===== src/rtl/phase_sequencer_pkg.sv =====
// phase_seq_pkg: shared types, limits and width helper for the phase sequencer.
package phase_seq_pkg;

    localparam int MAX_PHASES = 16;

    typedef enum logic [1:0] {IDLE, RUN, HOLD} seq_state_t;

    // Bit width for a value range of n, never narrower than one bit.
    function automatic int clog2_safe(input int n);
        return (n <= 2) ? 1 : $clog2(n);
    endfunction

endpackage


===== src/rtl/phase_sequencer_if.sv =====
// phase_sequencer_if: control/status bundle of the phase sequencer.
// Carries I_cnt_clr / O_lock_loss_cnt only when PHASE_SEQ_LOCK_LOSS_CNT_EN is defined.
interface phase_sequencer_if import phase_seq_pkg::*; #(
    parameter int NUM_PHASES = 3,
    parameter int DIV_WIDTH  = 8
);
    logic                                  I_pll_lock;
    logic                                  I_enable;
    logic [DIV_WIDTH-1:0]                  I_div;
    logic [NUM_PHASES-1:0]                 O_phase;
    logic [clog2_safe(NUM_PHASES)-1:0]     O_phase_idx;
    logic                                  O_tick;
    logic                                  O_wrap;
    logic                                  O_ready;
    logic                                  O_N_reset;
`ifdef PHASE_SEQ_LOCK_LOSS_CNT_EN
    logic                                  I_cnt_clr;
    logic [7:0]                            O_lock_loss_cnt;
`endif

    modport master (
        output I_pll_lock, I_enable, I_div,
        input  O_phase, O_phase_idx, O_tick, O_wrap, O_ready, O_N_reset
`ifdef PHASE_SEQ_LOCK_LOSS_CNT_EN
        , output I_cnt_clr, input O_lock_loss_cnt
`endif
    );

    modport slave (
        input  I_pll_lock, I_enable, I_div,
        output O_phase, O_phase_idx, O_tick, O_wrap, O_ready, O_N_reset
`ifdef PHASE_SEQ_LOCK_LOSS_CNT_EN
        , input I_cnt_clr, output O_lock_loss_cnt
`endif
    );

endinterface


===== src/rtl/phase_sequencer_lock_filter.sv =====
// lock_filter: qualifies PLL lock after LOCK_CYCLES consecutive high cycles.
module lock_filter import phase_seq_pkg::*; #(
    parameter int LOCK_CYCLES = 16
) (
    input  logic I_clock,
    input  logic I_rst,
    input  logic I_pll_lock,
    output logic O_ready
);
    localparam int            CW    = clog2_safe(LOCK_CYCLES + 1);
    localparam logic [CW-1:0] LIMIT = CW'(LOCK_CYCLES);

    logic [CW-1:0] cnt;

    // Any low lock sample restarts qualification; no hysteresis.
    always_ff @(posedge I_clock) begin
        if (I_rst) begin
            cnt     <= '0;
            O_ready <= 1'b0;
        end else begin
            cnt     <= !I_pll_lock ? '0 : (cnt == LIMIT) ? cnt : cnt + 1'b1;
            O_ready <= I_pll_lock && (cnt == LIMIT);
        end
    end

endmodule


===== src/rtl/phase_sequencer.sv =====
// phase_sequencer: lock-gated N-phase one-hot rotator with programmable step divider.
// Define PHASE_SEQ_LOCK_LOSS_CNT_EN to add the saturating lock-loss counter.
module phase_sequencer import phase_seq_pkg::*; #(
    parameter int NUM_PHASES  = 3,
    parameter int DIV_WIDTH   = 8,
    parameter int LOCK_CYCLES = 16
) (
    input logic                I_clock,
    input logic                I_rst,
    phase_sequencer_if.slave   bus
);
    localparam int            IW   = clog2_safe(NUM_PHASES);
    localparam logic [IW-1:0] LAST = IW'(NUM_PHASES - 1);

    if (NUM_PHASES < 2 || NUM_PHASES > MAX_PHASES) begin : g_np_check
        $error("NUM_PHASES out of range");
    end

    logic                  ready;
    logic                  n_reset;
    logic                  tick;
    logic                  wrap;
    logic                  term;
    logic [NUM_PHASES-1:0] phase;
    logic [IW-1:0]         idx;
    logic [DIV_WIDTH-1:0]  pre;
    logic [DIV_WIDTH-1:0]  div_latched;
    logic [DIV_WIDTH-1:0]  div_in;
    logic [DIV_WIDTH-1:0]  div_eff;
    seq_state_t            st;
    seq_state_t            st_n;

    lock_filter #(.LOCK_CYCLES(LOCK_CYCLES)) u_lock_filter (
        .I_clock    (I_clock),
        .I_rst      (I_rst),
        .I_pll_lock (bus.I_pll_lock),
        .O_ready    (ready)
    );

    // st_n is the state acting at this edge; a lock drop forces IDLE immediately,
    // so it pre-empts a coincident terminal count. st holds the previous one.
    always_comb begin
        st_n    = (!ready || !bus.I_pll_lock) ? IDLE : bus.I_enable ? RUN : HOLD;
        div_in  = (bus.I_div == '0) ? DIV_WIDTH'(1) : bus.I_div;
        div_eff = (st == IDLE) ? div_in : div_latched;
        term    = (st_n == RUN) && (pre >= div_eff - 1'b1);
    end

    always_ff @(posedge I_clock) begin
        if (I_rst) begin
            st          <= IDLE;
            phase       <= NUM_PHASES'(1);
            idx         <= '0;
            pre         <= '0;
            div_latched <= DIV_WIDTH'(1);
            tick        <= 1'b0;
            wrap        <= 1'b0;
            n_reset     <= 1'b0;
        end else begin
            st      <= st_n;
            n_reset <= ready;
            tick    <= term;
            wrap    <= term && (idx == LAST);
            if (((st == IDLE) && (st_n == RUN)) || (term && (idx == LAST)))
                div_latched <= div_in;
            if (st_n == IDLE) begin
                phase <= NUM_PHASES'(1);
                idx   <= '0;
                pre   <= '0;
            end else if (term) begin
                pre   <= '0;
                phase <= {phase[NUM_PHASES-2:0], phase[NUM_PHASES-1]};
                idx   <= (idx == LAST) ? '0 : idx + 1'b1;
            end else if (st_n == RUN) begin
                pre <= pre + 1'b1;
            end
        end
    end

    assign bus.O_phase     = phase;
    assign bus.O_phase_idx = idx;
    assign bus.O_tick      = tick;
    assign bus.O_wrap      = wrap;
    assign bus.O_ready     = ready;
    assign bus.O_N_reset   = n_reset;

`ifdef PHASE_SEQ_LOCK_LOSS_CNT_EN
    logic [7:0] loss_cnt;

    // Counts at the edge where ready falls; clear wins over a coincident drop.
    always_ff @(posedge I_clock) begin
        if (I_rst || bus.I_cnt_clr)
            loss_cnt <= '0;
        else if (ready && !bus.I_pll_lock && (loss_cnt != 8'hff))
            loss_cnt <= loss_cnt + 1'b1;
    end

    assign bus.O_lock_loss_cnt = loss_cnt;
`endif

endmodule


===== src/flat_wrapper.sv =====
// flat-port wrapper written by rule: the top's interface ports become plain ports
module phase_sequencer_flat import phase_seq_pkg::*;
#(
    parameter int NUM_PHASES  = 3,
    parameter int DIV_WIDTH   = 8,
    parameter int LOCK_CYCLES = 16
)
  (I_clock, I_rst, bus_I_pll_lock, bus_I_enable, bus_I_div, bus_O_phase, bus_O_phase_idx, bus_O_tick, bus_O_wrap, bus_O_ready, bus_O_N_reset);
  phase_sequencer_if #(.NUM_PHASES(NUM_PHASES), .DIV_WIDTH(DIV_WIDTH)) bus_i ();
  input logic I_clock;
  input logic I_rst;
  input wire logic [$bits(bus_i.I_pll_lock)-1:0] bus_I_pll_lock;
  input wire logic [$bits(bus_i.I_enable)-1:0] bus_I_enable;
  input wire logic [$bits(bus_i.I_div)-1:0] bus_I_div;
  output wire logic [$bits(bus_i.O_phase)-1:0] bus_O_phase;
  output wire logic [$bits(bus_i.O_phase_idx)-1:0] bus_O_phase_idx;
  output wire logic [$bits(bus_i.O_tick)-1:0] bus_O_tick;
  output wire logic [$bits(bus_i.O_wrap)-1:0] bus_O_wrap;
  output wire logic [$bits(bus_i.O_ready)-1:0] bus_O_ready;
  output wire logic [$bits(bus_i.O_N_reset)-1:0] bus_O_N_reset;
  assign bus_i.I_pll_lock = bus_I_pll_lock;
  assign bus_i.I_enable = bus_I_enable;
  assign bus_i.I_div = bus_I_div;
  assign bus_O_phase = bus_i.O_phase;
  assign bus_O_phase_idx = bus_i.O_phase_idx;
  assign bus_O_tick = bus_i.O_tick;
  assign bus_O_wrap = bus_i.O_wrap;
  assign bus_O_ready = bus_i.O_ready;
  assign bus_O_N_reset = bus_i.O_N_reset;
  phase_sequencer #(.NUM_PHASES(NUM_PHASES), .DIV_WIDTH(DIV_WIDTH), .LOCK_CYCLES(LOCK_CYCLES)) u_core (.I_clock(I_clock), .I_rst(I_rst), .bus(bus_i));
endmodule

===== config.mk =====
export PLATFORM = ihp-sg13g2
export DESIGN_NAME = phase_sequencer_flat
export DESIGN_NICKNAME = d
export VERILOG_FILES = /design/src/rtl/phase_sequencer_pkg.sv /design/src/rtl/phase_sequencer_if.sv /design/src/rtl/phase_sequencer_lock_filter.sv /design/src/rtl/phase_sequencer.sv /design/src/flat_wrapper.sv
export SDC_FILE = /design/constraint.sdc
export NUM_CORES = 1
export LEC_CHECK = 0
export BUFFER_PORTS_ARGS = -buffer_cell sg13g2_buf_2
export CELL_PAD_IN_SITES_DETAIL_PLACEMENT = 1
export CELL_PAD_IN_SITES_GLOBAL_PLACEMENT = 2
export CORE_ASPECT_RATIO = 0.75
export CORE_MARGIN = 22
export CORE_UTILIZATION = 36
export DETAILED_ROUTE_END_ITERATION = 16
export HOLD_SLACK_MARGIN = 0.05
export PLACE_DENSITY = 0.83
export SLEW_MARGIN = 10
export SYNTH_ARGS = -nofsm -noshare
export SYNTH_HDL_FRONTEND = slang
export SYNTH_HIERARCHICAL = 1
export SYNTH_SLANG_ARGS = --single-unit

===== constraint.sdc =====
create_clock -name I_clock -period 1.9 [get_ports I_clock]
set_clock_uncertainty 0.05 [all_clocks]
set_input_delay 0.475 -clock I_clock [delete_from_list [all_inputs] [get_ports I_clock]]
set_output_delay 0.475 -clock I_clock [all_outputs]
set_load 0.02 [all_outputs]

==> impl_metrics.ini, run 1 <==
[placed_design]
detailedPlace.worstSlack_ps = -370.4
gp_routability_congestion = 0.4998
placed_area_sq_um = 4384
detail_placement_hpwl_um = 5626
place.port_buffers = 20

[logic_synthesis]
synth_seq_area_share = 0.4292
synth.largest_area_cell = sg13g2_dfrbpq_1
synthSimpleGateAreaFrac = 0.2971
synth.top_cells.by_area = sg13g2_dfrbpq_1 (43%), sg13g2_mux2_1 (7.5%), sg13g2_xnor2_1 (4.8%)
main_combinational_cell_family_by_area_after_synthesis = simple AND/OR/NAND/NOR gates
yosys.area_share.xor_xnor = 0.06756
synth_seq_cells = 32
netlist_instances = 222
synthesis.area_sq_um = 3652
synth_warn = 5
synth_area_per_cell_sq_um = 16.45
synth_compound_gate_area_share = 0.08544
synth.top_cell.area_share = 0.4292
synth_cell_types = 33
synth.area.mux_share = 0.07452

[setup_path]
critical_path_s_slowest_cell = sg13g2_nor4_1
cp_cell_sequence = buf_2 > buf_1 > nor4_1 > a21oi_1 > nand2b_1 > a21o_1 > nand4_1 > nand3_1 > a221oi_1 > buf_2 > buf_8 > nand3b_1 > nand3b_1
cp.required_ps = 1940
cp_peak_stage_delay_ps = 230
critical_path.max_fanout = 8
crit_path_arrival_time_ps = 2060
cp_num_buf_inv = 4
critical_path_class = in -> reg
setup.worst_path.end_class = flip-flop
dominant_delay_contributor_by_cell_family_on_the_critical_path = simple AND/OR/NAND/NOR gates
crit_path_start_kind = input pin

[timing]
slew_violations = 0
grt_setup_unrepaired = yes
finalCriticalPeriod_ps = 2022
fmax_ghz = 0.4946
layout_setup_ws_ps = -121.8
setup_viol_count_final = 23
worst_pin_slew_ps = 301.9
max-slew-margin-rel = 0.8796
timing_hold_violations_final = 0
timing.final.crit_share = 1.064
drv_fanout = 0

[routing]
via_count = 1764
post_drt_via_cell_ratio = 5.345
drtAntennaViolNets = 0
drt-pass1-iter-count = 4
detail_route.drc_violations = 0
drt-wirelength-per-cell_um = 22.02
drt-total-wl_um = 7265
drt_iter0_drc = 47

[clock_tree]
cts_max_level = 3
numClockSinks = 32
cts.root.buffer_cell = sg13g2_buf_4
clkLatencyLatePin_ps = 220
hold_buf_cts = 0
clock_buffers_created_by_tritoncts = 9
cts_tree = built
clock_tree.buffer_depth = 2
clkSlewWorstSetupHoldPaths_ps = 40

[die]
boundaryPins = 21
die_x_um = 160.3
core_area_sq_um = 9660
taps = 0
die_area_sq_um = 21040
initial_core_util = 0.3781
die_height_um = 131.2
row_count = 22

[global_routing]
via_count_of_the_first_global_routing_pass = 1981
antenna_found_initial = 0
global_route_wire_length_before_repair_um = 12040
pin_count_of_the_biggest_net_entering_global_routing = 9
global_route.usage.total = 0.05015
remaining_global_route_overflow = 0

[flow_run]
cap_violations = 0

[layout]
finish.instance_area_sq_um = 4737
antenna_cells_inserted = 0
fill_cells = 676
end_of_flow_core_utilization = 0.4904
syn2layout_area_growth_pct = 29.71
share_of_post_route_cells_with_drive_strength_above_1 = 0.2273
final_net_count = 344

[pwr]
maximum_vdd_ir_drop_v = 0.002633
power-per-cell-area_nw_per_um2 = 279.3
cellLeakagePower_nw = 297.9

[status]
status = complete, but fails checks
failed_checks = setup timing

[min_path]
hold_path_class = reg -> reg
metrics by stage:
step	power [mW]	hold WS [ps]	TNS, ps	instances
after floorplan	0.9617	278.5	-1940	252
after global placement	0.9941	264.7	-6329	313
final	1.323	265.2	-1710	330
after CTS	1.333	267.0	-1396	328
after global routing	1.373	281.2	-4498	330
after detailed placement	0.9963	256.9	-7820	313
power breakdown:
group / switching, mW / internal, mW / total (mW)
registers: 0.00188 / 0.906 / 0.908
logic: 0.0467 / 0.0413 / 0.0880
clock network: 0.154 / 0.173 / 0.327
total: 0.202 / 1.12 / 1.32
metal layers:
layer / part of all wire / wire, um / vias to the layer above / global-route usage
Metal2: 0.56 / 4087 / 776 / 0.1249
Metal1: - / - / 976 / -
Metal3: 0.43 / 3123 / 12 / 0.08086
Metal5: 0 / 0 / - / 0
Metal4: 0.0074 / 54 / 0 / 0
worst reg2reg max path, stage by stage (launching register included):
cell and delay, ps:
sg13g2_dfrbpq_2 210, sg13g2_buf_4 80, sg13g2_nor4_2 140, sg13g2_buf_1 110, sg13g2_a21oi_2 40, sg13g2_nor4_2 140, sg13g2_buf_2 140, sg13g2_xnor2_1 70
sg13g2_a221oi_1 180, sg13g2_nor2b_1 130, sg13g2_a221oi_1 100, sg13g2_buf_2 120, sg13g2_buf_2 90, sg13g2_or4_1 160, sg13g2_a21oi_1 70
sequential cells by signal (all words and copies together), names as in the netlist:
name / cells
u_core/bus.O_tick: 1
u_core/bus.O_N_reset: 1
u_core/pre: 8
u_core/u_lock_filter/O_ready: 1
u_core/bus.O_phase_idx: 2
u_core/st: 2
u_core/div_latched: 8
u_core/bus.O_phase: 3
u_core/bus.O_wrap: 1
u_core/u_lock_filter/cnt: 5
cell usage after synthesis (all sizes together):
master  number
a221oi       3
nor3        12
nor2b       15
and3         2
buf          9
or2          3
a21o         3
mux2        15
and2         7
nand4        4
xor2         5
nand3        6
nand3b       7
nand2b       4
xnor2       12
dfrbpq      32
nor2        18
a22oi        1
tiehi        2
or4          2
nor4        10
nand2       14
o21ai       10
or3          1
inv         12
a21oi       13
logic make-up after synthesis:
kind of cell | count (synthesis)
AND/OR/NAND/NOR | 105
flip-flops | 32
AO/OA/AOI/OAI | 30
buffers and inverters | 21
XOR/XNOR | 17
multiplexers | 15
other | 2
path summary, 6_finish.rpt:
check / start / to / slack (ps) / depth (start not counted)
worst max-delay path: bus_I_div[1] / u_core/bus.O_phase[0] / -120 / 13
worst min register to register: u_core/u_lock_filter/O_ready / u_core/bus.O_N_reset / 270 / 1
worst max register to register: u_core/st[1] / u_core/bus.O_phase_idx[1] / -70 / 14
worst min-delay path: u_core/u_lock_filter/O_ready / u_core/bus.O_N_reset / 270 / 1
layout by cell type, fill, tap and decap left out, types with 2 or more instances in the layout:
cell type        netlist  routed
sg13g2_buf_4           3      12
sg13g2_a21o_1          3       3
sg13g2_nor2b_1        15      15
sg13g2_buf_8           0       4
sg13g2_nand4_1         4       4
sg13g2_a221oi_1        3       3
sg13g2_buf_1           5      42
sg13g2_or2_1           3       2
sg13g2_nand3_1         6       6
sg13g2_nor3_2          8       9
sg13g2_and2_1          7       7
sg13g2_nor4_2          4       9
sg13g2_o21ai_1        10      10
sg13g2_a21oi_1        11       8
sg13g2_and3_1          2       2
sg13g2_a21oi_2         2       5
sg13g2_xor2_1          5       5
sg13g2_tiehi           2      32
sg13g2_nand3b_1        7       7
sg13g2_inv_1          12      12
sg13g2_mux2_1         15      15
sg13g2_buf_2           1      28
sg13g2_or4_1           2       2
sg13g2_nand2b_1        3       3
sg13g2_nor3_1          4       3
sg13g2_nand2_1        14      14
sg13g2_dfrbpq_1       32      30
sg13g2_xnor2_1        12      12
sg13g2_nor2_2          3       3
sg13g2_dfrbpq_2        0       2
sg13g2_nor2_1         15      15
final cells by class:
type / count / area [sq um] / share of cell area
multi-input cells: 167 / 1996 / 0.4213
flip-flops and latches: 32 / 1571 / 0.3317
repair buffers: 78 / 742.1 / 0.1566
tie cells: 32 / 232.2 / 0.04902
clock buffers: 9 / 130.6 / 0.02758
inverters: 12 / 65.32 / 0.01379
what timing repair did:
| action | in CTS | in global routing |
|---|---|---|
| setup buffers | 6 | 3 |
| hold endpoints to repair | 0 | 0 |
| pin swaps | 12 | 10 |
| gates resized for setup | 9 | 11 |
| endpoints found under the setup margin | 23 | 23 |
No activity file was read; power rests on OpenSTA's default activity.
==> inputs of run 2 (changes only) <==
--- a/config.mk
+++ b/config.mk
@@ -10,10 +10,10 @@
 export CELL_PAD_IN_SITES_GLOBAL_PLACEMENT = 2
 export CORE_ASPECT_RATIO = 0.75
 export CORE_MARGIN = 22
-export CORE_UTILIZATION = 36
+export CORE_UTILIZATION = 43
 export DETAILED_ROUTE_END_ITERATION = 16
 export HOLD_SLACK_MARGIN = 0.05
-export PLACE_DENSITY = 0.83
+export PLACE_DENSITY = 0.93
 export SLEW_MARGIN = 10
 export SYNTH_ARGS = -nofsm -noshare
 export SYNTH_HDL_FRONTEND = slang
==> constraint.sdc (replaced) <==
create_clock -name I_clock -period 2.4 [get_ports I_clock]
set_clock_uncertainty 0.05 [all_clocks]
set_input_delay 0.6 -clock I_clock [delete_from_list [all_inputs] [get_ports I_clock]]
set_output_delay 0.6 -clock I_clock [all_outputs]
set_load 0.02 [all_outputs]
==> impl_metrics.ini, run 2 (synthesized netlist as in run 1, its figures left out) <==
[layout]
finish.instance_area_sq_um = 4242
syn2layout_area_growth_pct = 16.15
final_cell_mix = sg13g2_dfrbpq_1 (32), sg13g2_tiehi (32), sg13g2_buf_2 (21), sg13g2_buf_1 (16)
final_net_count = 304
share_of_post_route_cells_with_drive_strength_above_1 = 0.1690
fill_cells = 546
instances_no_fill = 290
antenna_cells_inserted = 0
layout_top_registers = u_core/div_latched (8), u_core/pre (8), u_core/u_lock_filter/cnt (5)

[setup_path]
critical_path_class = in -> reg
reg2reg_slack_ps = 200
critical_path.max_fanout = 7
r2r.worst_path.cells = 12
reg2reg_to = u_core/bus.O_phase[0]
critical_path.reg2reg.startpoint = u_core/st[0]
crit_path_arrival_time_ps = 2320
cp.required_ps = 2440
crit_path_start_kind = input pin
setup.worst_path.end_class = flip-flop

[placed_design]
gp_routability_congestion = 0.4899
detail_placement_hpwl_um = 5350
place.port_buffers = 20
placed_area_sq_um = 4111
place_inst = 281

[timing]
worst_pin_slew_ps = 304.2
grt_setup_unrepaired = no
timing_hold_violations_final = 0
max-slew-margin-rel = 0.8787
drv_fanout = 0
fmax_ghz = 0.4383
setup_viol_count_final = 0
timing.final.crit_share = 0.9506
slew_violations = 0
finalCriticalPeriod_ps = 2281

[clock_tree]
numClockSinks = 32
ctsResizeCount = 0
clkLatencyLatePin_ps = 220
cts_max_level = 3
clkSlewWorstSetupHoldPaths_ps = 40
clock_tree.buffer_depth = 2
clock_buffers_created_by_tritoncts = 9
hold_buf_cts = 0
postCtsSetupBuffers = 0
cts.root.buffer_cell = sg13g2_buf_4
cts_tree = built

[min_path]
hold_path_startpoint = u_core/u_lock_filter/O_ready
holdPathStages = 1
worst_hold_path.endpoint = u_core/bus.O_N_reset
hold_path_class = reg -> reg

[pwr]
clockPowerShare = 0.252
maximum_vdd_ir_drop_v = 0.001595
cellLeakagePower_nw = 228.4
power.net_switching_mw = 0.1584
power-per-cell-area_nw_per_um2 = 244.2
netSwitchingFraction = 0.1529
internal_power_mw = 0.8774
seqPwrFrac = 0.694
p_comb_frac = 0.054

[routing]
drt_iter0_drc = 98
detail_route.drc_violations = 0
metal4_length_um = 67
via_count = 1664
drt-wirelength-per-cell_um = 23.35
drt-pass1-iter-count = 4
drtAntennaViolNets = 0
metal3WireLength_um = 3164
post_drt_via_cell_ratio = 5.738
wirelength_metal2_um = 3538
drt-total-wl_um = 6771

[die]
core_area_sq_um = 8020
taps = 0
initial_core_util = 0.4554
die_x_um = 150.4
boundaryPins = 21
die_area_sq_um = 18620
row_count = 20
die_height_um = 123.8

[global_routing]
global_route_wire_length_before_repair_um = 11070
antenna_found_initial = 0
remaining_global_route_overflow = 0
pin_count_of_the_biggest_net_entering_global_routing = 9
global_route.usage.total = 0.05331
via_count_of_the_first_global_routing_pass = 1857

[flow_run]
cap_violations = 0

[status]
status = finished, final reports clean
==> run 2: cell types whose count changed in the layout (fill, tap and decap cells not counted), moves of 2 or more <==
cell	change
sg13g2_buf_1	-26
sg13g2_dfrbpq_2	-2
sg13g2_a21oi_2	-3
sg13g2_buf_4	-3
sg13g2_buf_2	-7
sg13g2_nor4_1	+5
sg13g2_dfrbpq_1	+2
sg13g2_buf_8	-3
sg13g2_a21oi_1	+3
sg13g2_nor4_2	-5
==> run 2: worst max path at each step <==
| stage | start | to | slack, ps |
|---|---|---|---|
| floorplan | bus_I_div[1] | u_core/pre[2] | 260 |
| global placement | bus_I_div[1] | u_core/bus.O_phase[0] | -40 |
| detailed placement | bus_I_div[1] | u_core/bus.O_phase[0] | -90 |
| CTS | bus_I_div[1] | u_core/bus.O_phase[0] | 130 |
| global route | bus_I_div[2] | u_core/bus.O_phase[1] | 20 |
| finish | bus_I_div[2] | u_core/bus.O_phase[0] | 120 |
==> run 2: per-stage QoR <==
stage	setup slack, ps	setup TNS [ps]	hold WS (ps)	util	power (mW)
after global placement	-37.46	-104.3	253.7	0.5127	0.7805
after CTS	133.8	0	261.7	0.5290	1.045
after global routing	23.05	0	269.3	0.5290	1.076
after detailed placement	-90.33	-292.5	251.2	0.5127	0.7812
final	118.6	0	259.1	0.5290	1.036
after floorplan	262.8	0	278.5	-	0.7613
==> run 2: layer usage <==
| metal | GRT usage | part of all wire |
|---|---|---|
| Metal5 | 0 | 0 |
| Metal4 | 0.0004877 | 0.0099 |
| Metal2 | 0.1212 | 0.52 |
| Metal3 | 0.09406 | 0.47 |
==> run 2: worst max-delay path, stage by stage <==
cell and delay, ps:
sg13g2_buf_2 70, sg13g2_nor4_2 190, sg13g2_a21oi_1 80, sg13g2_nor4_2 230, sg13g2_nand3b_1 220, sg13g2_mux2_1 180, sg13g2_o21ai_1 60, sg13g2_a221oi_1 140
sg13g2_buf_1 180, sg13g2_buf_1 180, sg13g2_nand3b_1 110, sg13g2_nand3b_1 80
==> run 2: layout make-up <==
cell class / instances / area [sq um] / area share
Multi-Input combinational cell: 167 / 1916 / 0.4517
Tie cell: 32 / 232.2 / 0.05475
Clock buffer: 9 / 130.6 / 0.03080
Inverter: 12 / 65.32 / 0.01540
Sequential cell: 32 / 1568 / 0.3695
Timing Repair Buffer: 38 / 330.2 / 0.07784
==> run 2: power by group through the flow <==
stage | sequential [mW] | combinational [mW] | clock (mW)
detailed placement | 0.727 | 0.0545 | 0
CTS | 0.718 | 0.0549 | 0.272
global placement | 0.727 | 0.0537 | 0
global route | 0.718 | 0.0627 | 0.295
finish | 0.719 | 0.0560 | 0.261
floorplan | 0.726 | 0.0349 | 0
==> inputs of run 3 (changes only) <==
--- a/config.mk
+++ b/config.mk
@@ -12,10 +12,10 @@
 export CORE_MARGIN = 22
 export CORE_UTILIZATION = 43
 export DETAILED_ROUTE_END_ITERATION = 16
+export GPL_ROUTABILITY_DRIVEN = 0
 export HOLD_SLACK_MARGIN = 0.05
 export PLACE_DENSITY = 0.93
 export SLEW_MARGIN = 10
 export SYNTH_ARGS = -nofsm -noshare
 export SYNTH_HDL_FRONTEND = slang
-export SYNTH_HIERARCHICAL = 1
 export SYNTH_SLANG_ARGS = --single-unit
==> impl_metrics.ini, run 3 <==
[status]
status = finished, final reports clean

[clock_tree]
clock_buffers_created_by_tritoncts = 9
cts.root.buffer_cell = sg13g2_buf_4
clkSlewWorstSetupHoldPaths_ps = 40
clkLatencyLatePin_ps = 220
clock_tree.buffer_depth = 2
numClockSinks = 32
cts_tree = built
cts_max_level = 3
hold_buf_cts = 0

[logic_synthesis]
yosys.area_share.xor_xnor = 0.04467
synthSimpleGateAreaFrac = 0.2939
synth_area_per_cell_sq_um = 16.25
synth_seq_cells = 32
dominantRegCellSynth = sg13g2_dfrbpq_1
synth.top_cells.by_area = sg13g2_dfrbpq_1 (44%), sg13g2_mux2_1 (10%), sg13g2_nor2_1 (4.5%)
main_combinational_cell_family_by_area_after_synthesis = simple AND/OR/NAND/NOR gates
synth_warn = 1
synthesis.area_sq_um = 3574
synth_cell_types = 34
yosys.cell_count.top_type = sg13g2_dfrbpq_1
synth_compound_gate_area_share = 0.06496
synth.area.mux_share = 0.1071
synth.top_cell.area_share = 0.4386
synth_seq_area_share = 0.4386
netlist_instances = 220
yosys-top-cells-count = sg13g2_dfrbpq_1 (32), sg13g2_nor2_1 (22), sg13g2_mux2_1 (20)
synth.largest_area_cell = sg13g2_dfrbpq_1

[setup_path]
cp_cell_sequence = buf_2 > nor4_2 > buf_1 > nand2_1 > buf_2 > and2_1 > a221oi_1 > nor4_1 > nor4_2 > a21oi_1 > nor3_1 > buf_2 > mux2_1
critical_path_s_slowest_cell = sg13g2_nor4_2
path_common_cell = sg13g2_buf_2
cp_peak_stage_delay_ps = 200
critical_path.max_fanout = 5
setup.worst_path.end_class = flip-flop
critical_path_class = in -> reg
cp.required_ps = 2450
crit_path_start_kind = input pin
crit_path_arrival_time_ps = 2250

[layout]
end_of_flow_core_utilization = 0.5304
final_net_count = 307
share_of_post_route_cells_with_drive_strength_above_1 = 0.1433
fill_cells = 561
syn2layout_area_growth_pct = 17.92
final_cell_mix = sg13g2_dfrbpq_1 (32), sg13g2_tiehi (32), sg13g2_nor2_1 (22), sg13g2_buf_2 (22), sg13g2_mux2_1 (20)
antenna_cells_inserted = 0
layout_top_registers = u_core.div_latched (8), u_core.pre (8), u_core.u_lock_filter.cnt (5)
finish.instance_area_sq_um = 4215

[global_routing]
via_count_of_the_first_global_routing_pass = 1858
global_route_wire_length_before_repair_um = 11040
global_route.usage.total = 0.05309
remaining_global_route_overflow = 0
pin_count_of_the_biggest_net_entering_global_routing = 9
antenna_found_initial = 0

[routing]
metal3WireLength_um = 3003
drt_iter0_drc = 59
via_count = 1657
drt-wirelength-per-cell_um = 22.68
drtAntennaViolNets = 0
metal4_length_um = 91
drt-total-wl_um = 6644
drt-pass1-iter-count = 4
post_drt_via_cell_ratio = 5.655
wirelength_metal2_um = 3548
detail_route.drc_violations = 0

[die]
row_count = 20
die_height_um = 123.0
boundaryPins = 21
initial_core_util = 0.4498
die_x_um = 149.3
taps = 0
core_area_sq_um = 7947
die_area_sq_um = 18350

[timing]
grt_setup_unrepaired = no
slew_violations = 0
timing_hold_violations_final = 0
finalCriticalPeriod_ps = 2203
drv_fanout = 0
fmax_ghz = 0.4539
timing.final.crit_share = 0.9180
setup_viol_count_final = 0
max-slew-margin-rel = 0.9098
worst_pin_slew_ps = 226.2

[placed_design]
placed_area_sq_um = 4059
detail_placement_hpwl_um = 5139
place.port_buffers = 20

[min_path]
hold_path_class = reg -> reg

[pwr]
maximum_vdd_ir_drop_v = 0.002845
cellLeakagePower_nw = 219.7
power-per-cell-area_nw_per_um2 = 245.3

[flow_run]
cap_violations = 0
-- run 3: cell count changes after synthesis, sizes merged, moves of 2 or more --
cell and change:
a21o +3, a21oi -4, and2 +3, mux2 +6
nand2b +3, nand3 +2, nand3b -4, nor2 +5
nor3 +2, o21ai -8, xnor2 -6
-- run 3: cell families after synthesis --
logic type | Yosys count
other cells | 1
compound gates | 21
flops | 32
simple gates | 114
mux | 21
buf+inv | 20
xor+xnor | 11
-- run 3: worst max-delay path, delay by kind of cell --
family	cells	cell delay, ps
muxes	1	170
buffers and inverters	4	440
AOI/OAI and AO/OA	2	270
and+or+nand+nor	6	770
-- run 3: final cells by class --
type                    count  area, sq um  area share
flip-flops and latches     32         1568      0.3719
clock buffers               9        130.6     0.03099
tie cells                  32        232.2     0.05510
inverters                  12        65.32     0.01550
repair buffers             41        361.1     0.08567
multi-input cells         167         1858      0.4408
-- run 3: path summary, 6_finish.rpt --
check                                    to  depth (start not counted)                         start  slack [ps]
hold reg to reg        u_core.bus.O_N_reset                          1  u_core.u_lock_filter.O_ready         280
setup / recovery  u_core.bus.O_phase_idx[0]                         13                  bus_I_div[2]         200
hold / removal         u_core.bus.O_N_reset                          1  u_core.u_lock_filter.O_ready         280
setup reg to reg  u_core.bus.O_phase_idx[0]                         10                  u_core.st[1]         360
-- run 3: power by group --
| part | internal [mW] | switching, mW | total [mW] |
|---|---|---|---|
| Clock | 0.137 | 0.127 | 0.264 |
| Sequential | 0.717 | 0.00130 | 0.719 |
| Combinational | 0.0220 | 0.0298 | 0.0519 |
| Total | 0.876 | 0.158 | 1.03 |
-- run 3: what timing repair did --
action                                  CTS  global route
hold endpoints to repair                  0             0
gates resized for setup                   0             1
setup buffers                             0             1
endpoints found under the setup margin    0            19
-- run 3: metal layers --
layer | part of all wire | vias to the layer above | global-route usage
Metal3 | 0.45 | 21 | 0.08816
Metal5 | 0 | - | 0
Metal2 | 0.53 | 728 | 0.1283
Metal1 | - | 908 | -
Metal4 | 0.014 | 0 | 0
-- run 3: per-stage QoR --
step	setup WS, ps	hold slack (ps)	total power [mW]	TNS (ps)	std cells
floorplan	25.07	248.9	0.7612	0	251
global placement	-22.58	264.4	0.7752	-141.5	283
detailed placement	-114.2	269.0	0.7765	-1558	283
CTS	111.2	280.1	1.041	0	292
global route	76.73	299.1	1.066	0	293
finish	196.7	277.6	1.034	0	293
